$ cat config.mk
export PLATFORM = asap7
export DESIGN_NAME = debounce_multi
export DESIGN_NICKNAME = d
export VERILOG_FILES = /design/src/rtl/debounce_pkg.sv /design/src/rtl/debounce_ch.sv /design/src/rtl/debounce_multi.sv
export SDC_FILE = /design/constraint.sdc
export NUM_CORES = 1
export LEC_CHECK = 0
export BUFFER_PORTS_ARGS = -buffer_cell BUFx3_ASAP7_75t_R
export CORE_MARGIN = 0.75
export CORE_UTILIZATION = 60
export CORNER = BC
export DETAILED_ROUTE_END_ITERATION = 12
export GPL_TIMING_DRIVEN = 0
export PLACE_DENSITY = 0.89
export SLEW_MARGIN = 30
export SYNTH_ARGS = -nofsm -noshare
export SYNTH_HDL_FRONTEND = slang
export SYNTH_SLANG_ARGS = --single-unit
export TNS_END_PERCENT = 30
$ cat constraint.sdc
# times in ps, capacitances in fF
create_clock -name CLK -period 640 [get_ports CLK]
set_input_delay 64 -clock CLK [delete_from_list [all_inputs] [get_ports CLK]]
set_output_delay 64 -clock CLK [all_outputs]
set_load 0.5 [all_outputs]
$ cat src/rtl/debounce_pkg.sv
`default_nettype none
// ============================================================================
// Module      : debounce_pkg
// Description : Shared defaults, repeat-state encoding and width helper for
//               the button conditioner.
// Revision    : 1.0
// ============================================================================
package debounce_pkg;

  localparam int DEBOUNCE_TIME_DEF = 100;
  localparam int REPEAT_DELAY_DEF  = 5000000;
  localparam int REPEAT_PERIOD_DEF = 1000000;

  typedef enum logic [1:0] {
    IDLE   = 2'd0,
    DELAY  = 2'd1,
    REPEAT = 2'd2
  } rpt_state_t;

  // Bits needed to hold values 0..max_val.
  function automatic int width_for(input int max_val);
    return (max_val < 1) ? 1 : $clog2(max_val + 1);
  endfunction

endpackage
`default_nettype wire

$ cat src/rtl/debounce_ch.sv
`default_nettype none
// ============================================================================
// Module      : debounce_ch
// Description : One button channel: synchroniser, debounce, edge pulses and
//               auto-repeat pulse generator.
// Revision    : 1.0
// ============================================================================
module debounce_ch
  import debounce_pkg::*;
#(
  parameter int DEBOUNCE_TIME = DEBOUNCE_TIME_DEF,
  parameter int CNT_W         = 17,
  parameter int REPEAT_DELAY  = REPEAT_DELAY_DEF,
  parameter int REPEAT_PERIOD = REPEAT_PERIOD_DEF,
  parameter int RPT_W         = 24
) (
  input  logic clk,
  input  logic rst,
  input  logic i_btn,
  input  logic i_rpt_en,
  output logic o_out,
  output logic o_rise,
  output logic o_fall,
  output logic o_rpt
);

  localparam logic [CNT_W-1:0] c_DB_TC = CNT_W'(DEBOUNCE_TIME - 1);
  localparam logic [RPT_W-1:0] c_RD_TC = RPT_W'(REPEAT_DELAY - 1);
  localparam logic [RPT_W-1:0] c_RP_TC = RPT_W'(REPEAT_PERIOD - 1);

  logic             r_sync0;
  logic             r_sync1;
  logic [CNT_W-1:0] r_cnt;
  logic             r_out;
  logic             r_rise;
  logic             r_fall;
  logic             r_rpt;
  rpt_state_t       r_state;
  logic [RPT_W-1:0] r_rcnt;

  logic w_differ;
  logic w_commit;
  logic w_rise_c;
  logic w_fall_c;

  assign w_differ = (r_sync1 != r_out);
  assign w_commit = w_differ && (r_cnt == c_DB_TC);
  assign w_rise_c = w_commit &&  r_sync1;
  assign w_fall_c = w_commit && !r_sync1;

  always_ff @(posedge clk) begin
    if (rst) begin
      r_sync0 <= 1'b0;
      r_sync1 <= 1'b0;
      r_cnt   <= '0;
      r_out   <= 1'b0;
      r_rise  <= 1'b0;
      r_fall  <= 1'b0;
      r_rpt   <= 1'b0;
      r_state <= IDLE;
      r_rcnt  <= '0;
    end else begin
      r_sync0 <= i_btn;
      r_sync1 <= r_sync0;
      r_rise  <= w_rise_c;
      r_fall  <= w_fall_c;
      r_rpt   <= 1'b0;

      if (!w_differ) begin
        r_cnt <= '0;
      end else if (w_commit) begin
        r_out <= r_sync1;
        r_cnt <= '0;
      end else begin
        r_cnt <= r_cnt + CNT_W'(1);
      end

      // A fall commit or dropped enable cancels before any terminal count.
      case (r_state)
        IDLE: begin
          if (w_rise_c) begin
            r_rpt   <= 1'b1;
            r_rcnt  <= '0;
            r_state <= i_rpt_en ? DELAY : IDLE;
          end
        end
        DELAY: begin
          if (w_fall_c || !i_rpt_en) begin
            r_state <= IDLE;
            r_rcnt  <= '0;
          end else if (r_rcnt == c_RD_TC) begin
            r_rpt   <= 1'b1;
            r_rcnt  <= '0;
            r_state <= REPEAT;
          end else begin
            r_rcnt  <= r_rcnt + RPT_W'(1);
          end
        end
        REPEAT: begin
          if (w_fall_c || !i_rpt_en) begin
            r_state <= IDLE;
            r_rcnt  <= '0;
          end else if (r_rcnt == c_RP_TC) begin
            r_rpt   <= 1'b1;
            r_rcnt  <= '0;
          end else begin
            r_rcnt  <= r_rcnt + RPT_W'(1);
          end
        end
        default: begin
          r_state <= IDLE;
          r_rcnt  <= '0;
        end
      endcase
    end
  end

  assign o_out  = r_out;
  assign o_rise = r_rise;
  assign o_fall = r_fall;
  assign o_rpt  = r_rpt;

endmodule
`default_nettype wire

$ cat src/rtl/debounce_multi.sv
`default_nettype none
// ============================================================================
// Module      : debounce_multi
// Description : N independent button conditioners for the game controls.
// Revision    : 1.0
// ============================================================================
module debounce_multi
  import debounce_pkg::*;
#(
  parameter int N_CH          = 4,
  parameter int DEBOUNCE_TIME = DEBOUNCE_TIME_DEF,
  parameter int CNT_W         = 17,
  parameter int REPEAT_DELAY  = REPEAT_DELAY_DEF,
  parameter int REPEAT_PERIOD = REPEAT_PERIOD_DEF,
  parameter int RPT_W         = 24
) (
  input  logic            CLK,
  input  logic            RST,
  input  logic [N_CH-1:0] btn_in,
  input  logic [N_CH-1:0] rpt_en,
  output logic [N_CH-1:0] btn_out,
  output logic [N_CH-1:0] btn_rise,
  output logic [N_CH-1:0] btn_fall,
  output logic [N_CH-1:0] btn_rpt
);

  for (genvar g = 0; g < N_CH; g++) begin : g_ch
    debounce_ch #(
      .DEBOUNCE_TIME (DEBOUNCE_TIME),
      .CNT_W         (CNT_W),
      .REPEAT_DELAY  (REPEAT_DELAY),
      .REPEAT_PERIOD (REPEAT_PERIOD),
      .RPT_W         (RPT_W)
    ) u_ch (
      .clk      (CLK),
      .rst      (RST),
      .i_btn    (btn_in[g]),
      .i_rpt_en (rpt_en[g]),
      .o_out    (btn_out[g]),
      .o_rise   (btn_rise[g]),
      .o_fall   (btn_fall[g]),
      .o_rpt    (btn_rpt[g])
    );
  end

endmodule
`default_nettype wire

=== Word-level counts from Yosys, hierarchy flattened ===
Index checks and enable logic that the tools add are counted.

* Flip-flop bits (word level): 196
* Bits of input ports: 10
* Output and inout port bits: 16
* Word-level logic and storage cells: 196

* Add/sub/neg operators: 8
* Eq/ne operators: 36
* Mux-type cells: 72
* Bitwise gates (word level): 4
* Reduce and logical (&&, ||, !) cells: 40

{| class="wikitable"
|+ Operators with widths
! operator !! number
|-
| $mux 24 || 20
|-
| $pmux 24 s3 || 4
|-
| $add 24x1->24 const B || 4
|-
| $eq 24x20->1 const B || 4
|-
| $eq 24x23->1 const B || 4
|-
| $add 17x1->17 const B || 4
|-
| $eq 17x7->1 const B || 4
|-
| $mux 2 || 16
|-
| $mux 1 || 24
|-
| $pmux 2 s3 || 4
|-
| $ne 2x1->1 const B || 8
|-
| $logic_and 1x1->1 || 12
|-
| $ne 3x1->1 const B || 4
|-
| $pmux 1 s3 || 4
|-
| $reduce_and 3->1 || 4
|-
| $reduce_or 3->1 || 4
|-
| $eq 2x1->1 const B || 4
|-
| $eq 2x2->1 const B || 4
|-
| $logic_not 1->1 || 8
|-
| $logic_not 2->1 || 4
|-
| $reduce_and 2->1 || 4
|-
| $logic_or 1x1->1 || 4
|-
| $ne 1x1->1 || 4
|-
| $not 1->1 || 4
|}

=== Longest topological paths before layout ===
Gate-level depths: netlist (run 1).

* Word-level depth: 6
* Depth in mapped cells: 9
* Depth with buffers taken out: 6

=== Hierarchy ===
Synthesis (run 1) repeated with hierarchy kept, for this count alone.

* Cell total of the unflattened synthesis: 1206
* Area, all modules: 150.830 um^2

{| class="wikitable"
|+ Modules (own cells, without submodules)
! module !! instances !! cells an instance !! area each (um^2) !! sequential area each (um^2)
|-
| debounce_ch at g_ch[0].u_ch ... || 3 || 308 || 38.287 || 14.288
|-
| debounce_ch at g_ch[3].u_ch || 1 || 282 || 35.969 || 14.288
|}

=== Least setup slack after synthesis (run 1) ===
No wires, ideal clock.

* Path kind: register to register
* Start point: reg g_ch[3].u_ch.r_cnt[0]
* End point: reg g_ch[3].u_ch.r_cnt[16]
* Setup time: 14.9 ps
* Arrival time: 244.6 ps
* Required time: 625.1 ps
* Slack: 380.5 ps
* Cell stages (with the launch flop): 7
* Buffers on the path: 0
* Clock period less this slack: 259.5 ps
* Cells stage by stage: DFFHQNx1 -> OR5x1 -> OR5x1 -> OR4x1 -> OR4x1 -> XOR2x2 -> AND2x4

* Longest elaborated chain between the ends: 3
* Elaborated cells on any way between the ends: 4
* Classes of those cells: 1 x add/sub; 1 x eq/ne; 2 x reduce/logical

{| class="wikitable"
|+ Ends and longest elaborated chain
! what !! line !! source
|-
| start, declared || debounce_ch.sv:33 || <nowiki>logic [CNT_W-1:0] r_cnt;</nowiki>
|-
| start signal, assigned || debounce_ch.sv:75 || <nowiki>r_cnt <= r_cnt + CNT_W'(1);</nowiki>
|-
| parallel branches: the longest is 3 deep, another holds $add 17x1->17 || -- ||
|}

Parallel ways; which one is timed is not known.
A chain may end at the register's enable or synchronous reset.

=== Worst setup path after layout (run 1) ===
Same ends and word-level chain as after synthesis.

==> load_flow_metrics.sql, run 1 <==
INSERT INTO impl_metrics (metric_group, metric, value, unit) VALUES
('sta', 'tightestPinTransition', '67.3', 'ps'),
('critical_path', 'crit_cells', '6', ''),
('clock_tree', 'clock_transition_at_the_register_clock_pins_on_the_worst_setup_and_hold_paths_after_cts', '15', 'ps'),
('place', 'detailed_place.area', '146', 'sq um'),
('global_routing', 'grt_first_pass_wirelength', '3.78', 'mm'),
('global_routing', 'globalRoutem2Util', '22.6', '%'),
('clock_tree', 'cts.sink_count', '196', ''),
('critical_path', 'timing.critical_path.cells', 'OR5x1, OR5x1, OR4x1, OR4x1, XOR2x2, AND2x4', ''),
('clock_tree', 'cts_root_buffer', 'BUFx4_ASAP7_75t_R', ''),
('hold_path', 'holdPathEnd', 'g_ch[0].u_ch.r_sync0', ''),
('die', 'standard_cell_row_count', '56', ''),
('global_routing', 'grt-busiest-layer', 'M2', ''),
('synthesis', 'synth-seq-cells', '196', ''),
('power', 'ratio_of_total_power_to_cell_area', '5900', 'nW/um^2'),
('critical_path', 'worst_ep_required_time', '695', 'ps'),
('critical_path', 'crit-reg2reg-capture', 'g_ch[3].u_ch.r_cnt[16]', ''),
('detailed_routing', 'antenna_violating_nets_post_route', '0', ''),
('place', 'hpwlAfterDp', '1.62', 'mm'),
('synthesis', 'area_fraction_of_the_dominant_cell_type_after_synthesis', '40.7', '%'),
('synthesis', 'ys_warn_count', '1', ''),
('hold_path', 'worst_hold_startpoint', 'btn_in[0]', ''),
('clock_tree', 'insertion_delay', '65', 'ps'),
('die', 'core', '231', 'sq um'),
('die', 'ioPinCount', '26', ''),
('detailed_routing', 'avg_vias_per_cell', '7.50', ''),
('synthesis', 'synth_instances', '1057', ''),
('critical_path', 'timing.critical_path.fanout_max', '6', ''),
('global_routing', 'total_global_routing_overflow', '0', ''),
('power', 'seqPwrFrac', '51.6', '%'),
('power', 'power.leakage', '96.1', 'nW'),
('clock_tree', 'cts-hold-fix-buffers', '0', ''),
('finish', 'area_growth_syn_to_layout', '8.47', '%'),
('detailed_routing', 'vias', '9192', ''),
('sta', 'worst_path_setup_slack_after_routing', '367', 'ps'),
('sta', 'timing_max_transition_violations_final', '0', ''),
('finish', 'finalNonFillerCells', '1225', ''),
('critical_path', 'worst-r2r-setup-slack', '367', 'ps'),
('global_routing', 'groute.layer.m4.usage', '1.93', '%'),
('sta', 'relSlewSlack', '79.0', '%'),
('finish', 'final_area', '152', 'sq um'),
('sta', 'unrepaired_setup_endpoints_after_global_routing', 'no', ''),
('power', 'p_clk_share', '46.3', '%'),
('place', 'routabilityCongestion', '0.571', ''),
('clock_tree', 'clk_path_buf_depth', '2', ''),
('place', 'portBuffers', '24', ''),
('power', 'total_switching_power', '0.205', 'mW'),
('run', 'drv_cap', '0', ''),
('synthesis', 'synth_fp_nets', '1067', ''),
('power', 'share_comb_of_total_power', '2.1', '%'),
('hold_path', 'hold_path.class', 'in2reg', ''),
('power', 'internal_power', '0.693', 'mW'),
('power', 'p_total', '0.898', 'mW'),
('detailed_routing', 'route.detailed.drc', '0', ''),
('synthesis', 'synth.lib_cells_used.distinct', '35', ''),
('die', 'die-area', '282', 'sq um'),
('critical_path', 'worst-endpoint-arrival', '327', 'ps'),
('place', 'place_inst', '1193', ''),
('finish', 'layout_cell_share_with_drive_strength_beyond_1', '27.1', '%'),
('sta', 'final-setup-viol-count', '0', ''),
('finish', 'nets', '1110', ''),
('global_routing', 'first_global_vias', '8759', ''),
('critical_path', 'critPathSlowestCell', 'DFFHQNx1_ASAP7_75t_R', ''),
('sta', 'fmaxAchievable', '3.67', 'GHz'),
('sta', 'timing.final.crit_period', '273', 'ps'),
('critical_path', 'end_kind', 'flip-flop', ''),
('synthesis', 'netlist_top_cells_area', 'DFFHQNx1_ASAP7_75t_R, AND3x1_ASAP7_75t_R, NAND2x1_ASAP7_75t_R', ''),
('clock_tree', 'post_cts_setup_bufs', '0', ''),
('status', 'run_status', 'finished, final reports clean', ''),
('critical_path', 'reg2regPathDepth', '6', ''),
('detailed_routing', 'drt_first_iter_violations', '190', ''),
('die', 'initial_core_util', '60.7', '%');
[state kept, by name, summed over array words and instances, names as in the netlist]
name               cells
g_ch.u_ch.o_fall       4
g_ch.u_ch.o_out        4
g_ch.u_ch.o_rise       4
g_ch.u_ch.o_rpt        4
g_ch.u_ch.r_cnt       68
g_ch.u_ch.r_rcnt      96
g_ch.u_ch.r_state      8
g_ch.u_ch.r_sync0      4
g_ch.u_ch.r_sync1      4
[worst max path at each step]
stage                                from                      to  slack (ps)
finish              g_ch[3].u_ch.r_cnt[0]  g_ch[3].u_ch.r_cnt[16]         367
global route        g_ch[3].u_ch.r_cnt[0]  g_ch[3].u_ch.r_cnt[16]         361
CTS                 g_ch[3].u_ch.r_cnt[0]  g_ch[3].u_ch.r_cnt[16]         369
detailed placement  g_ch[3].u_ch.r_cnt[0]  g_ch[3].u_ch.r_cnt[16]         366
global placement    g_ch[3].u_ch.r_cnt[0]  g_ch[3].u_ch.r_cnt[16]         370
floorplan           g_ch[3].u_ch.r_cnt[0]  g_ch[3].u_ch.r_cnt[16]         380
[worst register-to-register path, delay by kind of cell, from the launching register on]
family,cells,stage delay (ps)
xor gates and xnor gates,1,27
and+or+nand+nor,5,185
DFF,1,52
[logic make-up (layout without fill, tap and decap cells)]
logic type             count (synthesis)  count (layout)  synth area share (%)
buffers and inverters                122             178                  4.94
XOR/XNOR                              46              46                  5.26
flip-flops                           196             196                  40.7
AND/OR/NAND/NOR                      577             577                  38.4
AO/OA/AOI/OAI                        116             116                  10.7
[power groups by stage]
stage / clock network, mW / logic (mW) / registers, mW
global placement: 0 / 0.0191 / 0.479
CTS: 0.417 / 0.0193 / 0.464
finish: 0.415 / 0.0193 / 0.463
detailed placement: 0 / 0.0193 / 0.479
floorplan: 0 / 0.0149 / 0.479
global route: 0.430 / 0.0201 / 0.463
[area by class of cell]
| type | instances | area, sq um | area share [%] |
|---|---|---|---|
| multi-input combinational | 739 | 76.3 | 50.1 |
| buffer | 50 | 3.79 | 2.49 |
| timing repair buffer | 24 | 2.10 | 1.38 |
| sequential | 196 | 57.2 | 37.5 |
| clock inverter | 11 | 1.81 | 1.19 |
| inverter | 72 | 3.15 | 2.07 |
| clock buffer | 21 | 4.71 | 3.09 |
| tap | 112 | 3.27 | 2.15 |
[synthesized netlist by cell type]
cell type,n
AND2x2_ASAP7_75t_R,59
AND2x4_ASAP7_75t_R,1
AND3x1_ASAP7_75t_R,114
AND4x1_ASAP7_75t_R,31
AND5x1_ASAP7_75t_R,9
AO21x1_ASAP7_75t_R,7
AO221x1_ASAP7_75t_R,3
AO22x1_ASAP7_75t_R,2
AO31x2_ASAP7_75t_R,3
AO32x1_ASAP7_75t_R,1
AOI211x1_ASAP7_75t_R,5
AOI21x1_ASAP7_75t_R,7
AOI221x1_ASAP7_75t_R,3
AOI22x1_ASAP7_75t_R,5
BUFx2_ASAP7_75t_R,44
BUFx3_ASAP7_75t_R,5
BUFx6f_ASAP7_75t_R,1
DFFHQNx1_ASAP7_75t_R,196
INVx1_ASAP7_75t_R,72
NAND2x1_ASAP7_75t_R,100
NAND3x1_ASAP7_75t_R,10
NOR2x1_ASAP7_75t_R,53
NOR3x1_ASAP7_75t_R,8
OA211x2_ASAP7_75t_R,13
OA21x2_ASAP7_75t_R,16
OA22x2_ASAP7_75t_R,1
OA31x2_ASAP7_75t_R,7
OA33x2_ASAP7_75t_R,1
OAI21x1_ASAP7_75t_R,42
OR2x2_ASAP7_75t_R,49
OR3x1_ASAP7_75t_R,78
OR4x1_ASAP7_75t_R,41
OR5x1_ASAP7_75t_R,24
XNOR2x2_ASAP7_75t_R,17
XOR2x2_ASAP7_75t_R,29
[through the flow]
step           utilization, %  hold slack (ps)
3_5_place_dp             63.1             33.6
4_1_cts                  65.9             8.34
2_1_floorplan               -             32.8
3_3_place_gp             63.1             33.0
5_1_grt                  65.9             6.54
6_report                 65.9             9.79
[layout by cell type, fill, tap and decap left out, types with 31 or more instances in the layout]
cell | Yosys | final
OAI21x1_ASAP7_75t_R | 42 | 42
NOR2x1_ASAP7_75t_R | 53 | 53
NAND2x1_ASAP7_75t_R | 100 | 100
OR2x2_ASAP7_75t_R | 49 | 49
AND4x1_ASAP7_75t_R | 31 | 31
AND2x2_ASAP7_75t_R | 59 | 59
AND3x1_ASAP7_75t_R | 114 | 114
DFFHQNx1_ASAP7_75t_R | 196 | 196
OR3x1_ASAP7_75t_R | 78 | 78
INVx1_ASAP7_75t_R | 72 | 72
BUFx2_ASAP7_75t_R | 44 | 44
OR4x1_ASAP7_75t_R | 41 | 41
[metal layers]
metal / part of all wire [%] / wire length (um)
M3: 52 / 1170
M4: 6.1 / 138
M6: 0 / 0
M7: 0 / 0
M5: 1.7 / 39
M2: 40 / 903
No activity file was read; power rests on OpenSTA's default activity.
==> inputs of run 2 (changes only) <==
clock period = 280 ps   (was 640 ps; I/O delays follow)
==> load_flow_metrics.sql, run 2 (synthesis results as in run 1) <==
INSERT INTO impl_metrics (metric_group, metric, value, unit) VALUES
('status', 'run_status', 'finished, final reports clean', ''),
('die', 'die_width', '16.8', 'um'),
('critical_path', 'worst-endpoint-arrival', '327', 'ps'),
('power', 'ir_drop', '5.94', 'mV'),
('detailed_routing', 'route.detailed.drc', '0', ''),
('sta', 'fin_setup_tns', '0', 'ps'),
('detailed_routing', 'wl', '2.25', 'mm'),
('power', 'power.leakage', '96.9', 'nW'),
('finish', 'nets', '1127', ''),
('global_routing', 'grt_first_pass_wirelength', '3.82', 'mm'),
('clock_tree', 'cts_tree', 'done', ''),
('sta', 'tightestPinTransition', '67.1', 'ps'),
('clock_tree', 'cts_root_buffer', 'BUFx4_ASAP7_75t_R', ''),
('run', 'drv_cap', '0', ''),
('clock_tree', 'clock_tree.htree_level_count', '4', ''),
('hold_path', 'hold_path.class', 'in2reg', ''),
('place', 'place_inst', '1193', ''),
('clock_tree', 'clock_transition_at_the_register_clock_pins_on_the_worst_setup_and_hold_paths_after_cts', '15', 'ps'),
('sta', 'final-setup-viol-count', '0', ''),
('sta', 'timing.final.hold_violations', '0', ''),
('finish', 'registers.top_by_ff_count', 'g_ch.u_ch.r_rcnt', ''),
('detailed_routing', 'vias', '9273', ''),
('sta', 'final_worst_path_period_share', '97.3', '%'),
('power', 'ratio_of_total_power_to_cell_area', '13400', 'nW/um^2'),
('critical_path', 'timing.critical_path.cells', 'OR5x1, OR5x1, OR4x1, OR4x1, XOR2x2, AND2x4', ''),
('detailed_routing', 'drt_pass1_iterations', '4', ''),
('global_routing', 'track_usage', '9.93', '%'),
('detailed_routing', 'drt_first_iter_violations', '184', ''),
('die', 'die-height', '16.8', 'um'),
('finish', 'layout_cell_share_with_drive_strength_beyond_1', '28.2', '%'),
('critical_path', 'timing.critical_path.fanout_max', '6', ''),
('sta', 'relSlewSlack', '79.0', '%'),
('clock_tree', 'clk_path_buf_depth', '2', ''),
('die', 'core', '231', 'sq um'),
('finish', 'final_cell_mix', 'DFFHQNx1_ASAP7_75t_R, AND3x1_ASAP7_75t_R, NAND2x1_ASAP7_75t_R', ''),
('clock_tree', 'ctsResizeCount', '0', ''),
('critical_path', 'critPathSlowestCell', 'DFFHQNx1_ASAP7_75t_R', ''),
('die', 'initial_core_util', '60.7', '%'),
('global_routing', 'grt_start_max_net_pins', '19', ''),
('detailed_routing', 'avg_vias_per_cell', '7.47', ''),
('finish', 'finalNonFillerCells', '1242', ''),
('critical_path', 'worst_ep_required_time', '335', 'ps'),
('finish', 'largest_register_ff_count', '96', ''),
('place', 'routabilityCongestion', '0.571', ''),
('detailed_routing', 'antenna_violating_nets_post_route', '0', ''),
('critical_path', 'critical-path-max-stage-delay', '52', 'ps'),
('critical_path', 'end_kind', 'flip-flop', ''),
('finish', 'biggestRegsByFlops', 'g_ch.u_ch.r_rcnt x96, g_ch.u_ch.r_cnt x68, g_ch.u_ch.r_state x8', ''),
('clock_tree', 'numCtsBuffers', '17', ''),
('sta', 'unrepaired_setup_endpoints_after_global_routing', 'no', ''),
('place', 'portBuffers', '24', ''),
('finish', 'n_antenna_cell', '0', ''),
('finish', 'area_growth_syn_to_layout', '9.35', '%'),
('critical_path', 'crit_type', 'reg2reg', ''),
('clock_tree', 'insertion_delay', '65', 'ps'),
('die', 'standard_cell_row_count', '56', ''),
('die', 'ioPinCount', '26', ''),
('die', 'die-area', '282', 'sq um'),
('detailed_routing', 'avgRoutedWirePerCell', '1.81', 'um'),
('critical_path', 'startpoint_type', 'flip-flop', ''),
('sta', 'timing.final.crit_period', '272', 'ps'),
('finish', 'postLayoutCoreUtil', '66.4', '%'),
('global_routing', 'total_global_routing_overflow', '0', ''),
('finish', 'multi_input_area', '76.3', 'sq um'),
('sta', 'timing_max_transition_violations_final', '0', ''),
('finish', 'layout_commonest_cell', 'DFFHQNx1_ASAP7_75t_R', ''),
('place', 'hpwlAfterDp', '1.62', 'mm'),
('finish', 'final_area', '153', 'sq um'),
('sta', 'fmaxAchievable', '3.67', 'GHz'),
('clock_tree', 'cts.sink_count', '196', ''),
('place', 'detailed_place.area', '146', 'sq um'),
('sta', 'worst_clock_skew', '5.61', 'ps'),
('global_routing', 'first_global_vias', '8838', ''),
('finish', 'ff_latch_area', '57.2', 'sq um'),
('finish', 'fillerInstances', '1076', '');
-- run 2: changes by cell type in the layout (fill, tap and decap cells not counted) --
cell	change
BUFx2_ASAP7_75t_R	+17
-- run 2: metrics by stage --
| stage | total power [mW] | setup slack, ps | hold WS (ps) |
|---|---|---|---|
| CTS | 2.06 | 8.58 | 0.0106 |
| global placement | 1.14 | 9.99 | 33.0 |
| detailed placement | 1.14 | 6.30 | 33.6 |
| global route | 2.09 | 0.594 | 2.35 |
| finish | 2.06 | 7.56 | 4.39 |
| floorplan | 1.13 | 20.5 | 30.2 |
-- run 2: cell type report --
type	count	share of cell area (%)
Buffer	50	2.47
Clock inverter	11	1.18
Multi-Input combinational cell	739	49.7
Clock buffer	21	3.07
Tap cell	112	2.13
Sequential cell	196	37.2
Timing Repair Buffer	41	2.18
Inverter	72	2.05
-- run 2: metal layers --
layer,track usage [%],wire length (um)
M7,0,0
M4,1.98,145
M2,22.7,899
M3,21.3,1170
M5,2.09,37
M6,0,0
-- run 2: timing repair --
action,in CTS,in global routing
hold buffers,16,1
endpoints found under the setup margin,0,0
setup buffers,0,0
hold endpoints to repair,12,1
-- run 2: worst max-delay path, delay by kind of cell (launching register included) --
kind	cells	cell delay, ps
XOR/XNOR	1	27
flip-flops	1	52
AND/OR/NAND/NOR	5	183
-- run 2: report_power, final --
part | switching [mW] | total, mW | internal [mW]
sequential | 0.00299 | 1.06 | 1.06
clock | 0.437 | 0.949 | 0.512
combinational | 0.0295 | 0.0493 | 0.0198
total | 0.469 | 2.06 | 1.59
-- run 2: final timing paths --
kind                              start                       to  slack [ps]  depth (start not counted)
hold / removal                rpt_en[2]  g_ch[2].u_ch.r_state[0]           4                          5
hold reg to reg    g_ch[1].u_ch.r_sync0     g_ch[1].u_ch.r_sync1          31                          1
setup reg to reg  g_ch[3].u_ch.r_cnt[0]   g_ch[3].u_ch.r_cnt[16]           8                          6
setup / recovery  g_ch[3].u_ch.r_cnt[0]   g_ch[3].u_ch.r_cnt[16]           8                          6
==> inputs of run 3 (changes only) <==
clock period = 267 ps   (was 280 ps; I/O delays follow)
==> load_flow_metrics.sql, run 3 (synthesis results as in run 1) <==
INSERT INTO impl_metrics (metric_group, metric, value, unit) VALUES
('status', 'run_status', 'finished, final reports clean', ''),
('sta', 'timing.final.crit_period', '261', 'ps'),
('hold_path', 'hold_path.class', 'in2reg', ''),
('finish', 'layout_commonest_cell', 'DFFHQNx1_ASAP7_75t_R', ''),
('critical_path', 'critPathMostFrequentCell', 'BUFx3_ASAP7_75t_R', ''),
('critical_path', 'worst-endpoint-arrival', '315', 'ps'),
('critical_path', 'path_delay_family', 'simple AND/OR/NAND/NOR gates', ''),
('detailed_routing', 'avg_vias_per_cell', '7.44', ''),
('critical_path', 'timing.critical_path.fanout_max', '10', ''),
('sta', 'final_worst_path_period_share', '97.7', '%'),
('clock_tree', 'cts.sink_count', '196', ''),
('global_routing', 'track_usage', '9.94', '%'),
('detailed_routing', 'wl', '2.26', 'mm'),
('die', 'die-area', '282', 'sq um'),
('clock_tree', 'clk_path_buf_depth', '2', ''),
('finish', 'layout_cell_share_with_drive_strength_beyond_1', '28.8', '%'),
('die', 'ioPinCount', '26', ''),
('finish', 'n_antenna_cell', '0', ''),
('sta', 'timing_max_transition_violations_final', '0', ''),
('die', 'core', '231', 'sq um'),
('critical_path', 'worst-r2r-setup-slack', '6', 'ps'),
('finish', 'largest_register_ff_count', '96', ''),
('detailed_routing', 'avgRoutedWirePerCell', '1.81', 'um'),
('power', 'power.leakage', '97.7', 'nW'),
('run', 'drv_cap', '0', ''),
('finish', 'biggestRegsByFlops', 'g_ch.u_ch.r_rcnt x96, g_ch.u_ch.r_cnt x68, g_ch.u_ch.r_state x8', ''),
('critical_path', 'crit_type', 'reg2reg', ''),
('finish', 'nets', '1131', ''),
('sta', 'final-setup-viol-count', '0', ''),
('sta', 'fin_setup_tns', '0', 'ps'),
('finish', 'postLayoutCoreUtil', '66.6', '%'),
('detailed_routing', 'route.detailed.drc', '0', ''),
('global_routing', 'grt_first_pass_wirelength', '3.83', 'mm'),
('critical_path', 'critPathSlowestCell', 'DFFHQNx1_ASAP7_75t_R', ''),
('place', 'portBuffers', '24', ''),
('clock_tree', 'cts_root_buffer', 'BUFx4_ASAP7_75t_R', ''),
('global_routing', 'total_global_routing_overflow', '0', ''),
('global_routing', 'first_global_vias', '8843', ''),
('critical_path', 'timing.critical_path.cells', 'OR3x1, BUFx3, OR3x2, OR5x1, BUFx3, OR4x1, XOR2x2, AND2x2', ''),
('place', 'detailed_place.area', '146', 'sq um'),
('die', 'die_width', '16.8', 'um'),
('clock_tree', 'clock_tree.htree_level_count', '4', ''),
('sta', 'fin_worst_hold_slack', '3.30', 'ps'),
('finish', 'final_cell_mix', 'DFFHQNx1_ASAP7_75t_R, AND3x1_ASAP7_75t_R, NAND2x1_ASAP7_75t_R', ''),
('power', 'ir_drop', '6.24', 'mV'),
('die', 'standard_cell_row_count', '56', ''),
('place', 'routabilityCongestion', '0.571', ''),
('clock_tree', 'cts_tree', 'done', ''),
('clock_tree', 'clock_transition_at_the_register_clock_pins_on_the_worst_setup_and_hold_paths_after_cts', '14', 'ps'),
('global_routing', 'grt_start_max_net_pins', '19', ''),
('detailed_routing', 'drt_first_iter_violations', '183', ''),
('detailed_routing', 'route.m4.wl', '143', 'um'),
('sta', 'unrepaired_setup_endpoints_after_global_routing', 'no', ''),
('sta', 'tightestPinTransition', '67.0', 'ps'),
('detailed_routing', 'm3_length', '1.17', 'mm'),
('die', 'die-height', '16.8', 'um'),
('sta', 'relSlewSlack', '79.1', '%'),
('critical_path', 'end_kind', 'flip-flop', ''),
('place', 'post-place-ws', '-6.70', 'ps'),
('finish', 'area_growth_syn_to_layout', '9.64', '%'),
('sta', 'worst_path_setup_slack_after_routing', '6.10', 'ps'),
('sta', 'fmaxAchievable', '3.83', 'GHz'),
('detailed_routing', 'm2_length', '903', 'um'),
('die', 'initial_core_util', '60.7', '%'),
('sta', 'timing.final.hold_violations', '0', ''),
('clock_tree', 'numCtsBuffers', '17', ''),
('detailed_routing', 'antenna_violating_nets_post_route', '0', ''),
('critical_path', 'startpoint_type', 'flip-flop', ''),
('clock_tree', 'insertion_delay', '64', 'ps'),
('detailed_routing', 'vias', '9265', ''),
('detailed_routing', 'drt_pass1_iterations', '4', ''),
('finish', 'registers.top_by_ff_count', 'g_ch.u_ch.r_rcnt', ''),
('sta', 'worst_clock_skew', '5.54', 'ps'),
('place', 'hpwlAfterDp', '1.62', 'mm'),
('power', 'ratio_of_total_power_to_cell_area', '14000', 'nW/um^2'),
('critical_path', 'path_buf_inv', '2', ''),
('critical_path', 'critical-path-max-stage-delay', '45', 'ps'),
('critical_path', 'worst_ep_required_time', '321', 'ps'),
('finish', 'final_area', '154', 'sq um');
run 3: cell types whose count changed in the layout (fill, tap and decap cells not counted), sizes merged:
cell,before,now
BUF,112,116
run 3: metrics by stage:
stage | total power [mW] | instances
floorplan | 1.18 | 1057
global placement | 1.19 | 1193
detailed placement | 1.19 | 1193
CTS | 2.16 | 1243
global route | 2.19 | 1246
finish | 2.16 | 1246
run 3: layout make-up:
cell class,count,area (sq um)
clock buffers,21,4.71
inverters,72,3.15
plain buffers,50,3.79
well taps,112,3.27
fillers,1070,77.2
clock inverters,11,1.81
multi-input cells,739,76.3
flip-flops and latches,196,57.2
repair buffers,45,3.69
run 3: worst reg2reg max path, stage by stage (launching register included):
cell and delay, ps:
DFFHQNx1_ASAP7_75t_R 45, OR3x1_ASAP7_75t_R 24, BUFx3_ASAP7_75t_R 18, OR3x2_ASAP7_75t_R 32
OR5x1_ASAP7_75t_R 40, BUFx3_ASAP7_75t_R 24, OR4x1_ASAP7_75t_R 30, XOR2x2_ASAP7_75t_R 25
AND2x2_ASAP7_75t_R 14
run 3: report_power, final:
part           total (mW)  switching (mW)  internal (mW)
Clock               0.996           0.459          0.537
Combinational      0.0517          0.0309         0.0207
Sequential           1.11         0.00312           1.11
run 3: repair_timing:
action / CTS / global route
endpoints found under the setup margin: 1 / 3
hold buffers: 17 / 0
endpoints found under the hold margin: 12 / 0
gates resized for setup: 1 / 3
setup buffers: 1 / 3
pin swaps: 1 / 1
run 3: worst paths after layout:
check / start / endpoint / depth (start not counted)
min: rpt_en[1] / g_ch[1].u_ch.r_state[0] / 5
max reg2reg: g_ch[3].u_ch.r_rcnt[1] / g_ch[3].u_ch.r_rcnt[23] / 8
min reg2reg: g_ch[1].u_ch.r_sync0 / g_ch[1].u_ch.r_sync1 / 1
max: g_ch[3].u_ch.r_rcnt[1] / g_ch[3].u_ch.r_rcnt[23] / 8
run 3: metal layers:
metal,GRT usage (%),share of wire (%),vias up
M3,21.3,52,348
M5,2.09,1.6,0
M6,0,0,0
M2,22.7,40,5068
M1,-,-,3810
M4,1.98,6.3,39
M7,0,0,-
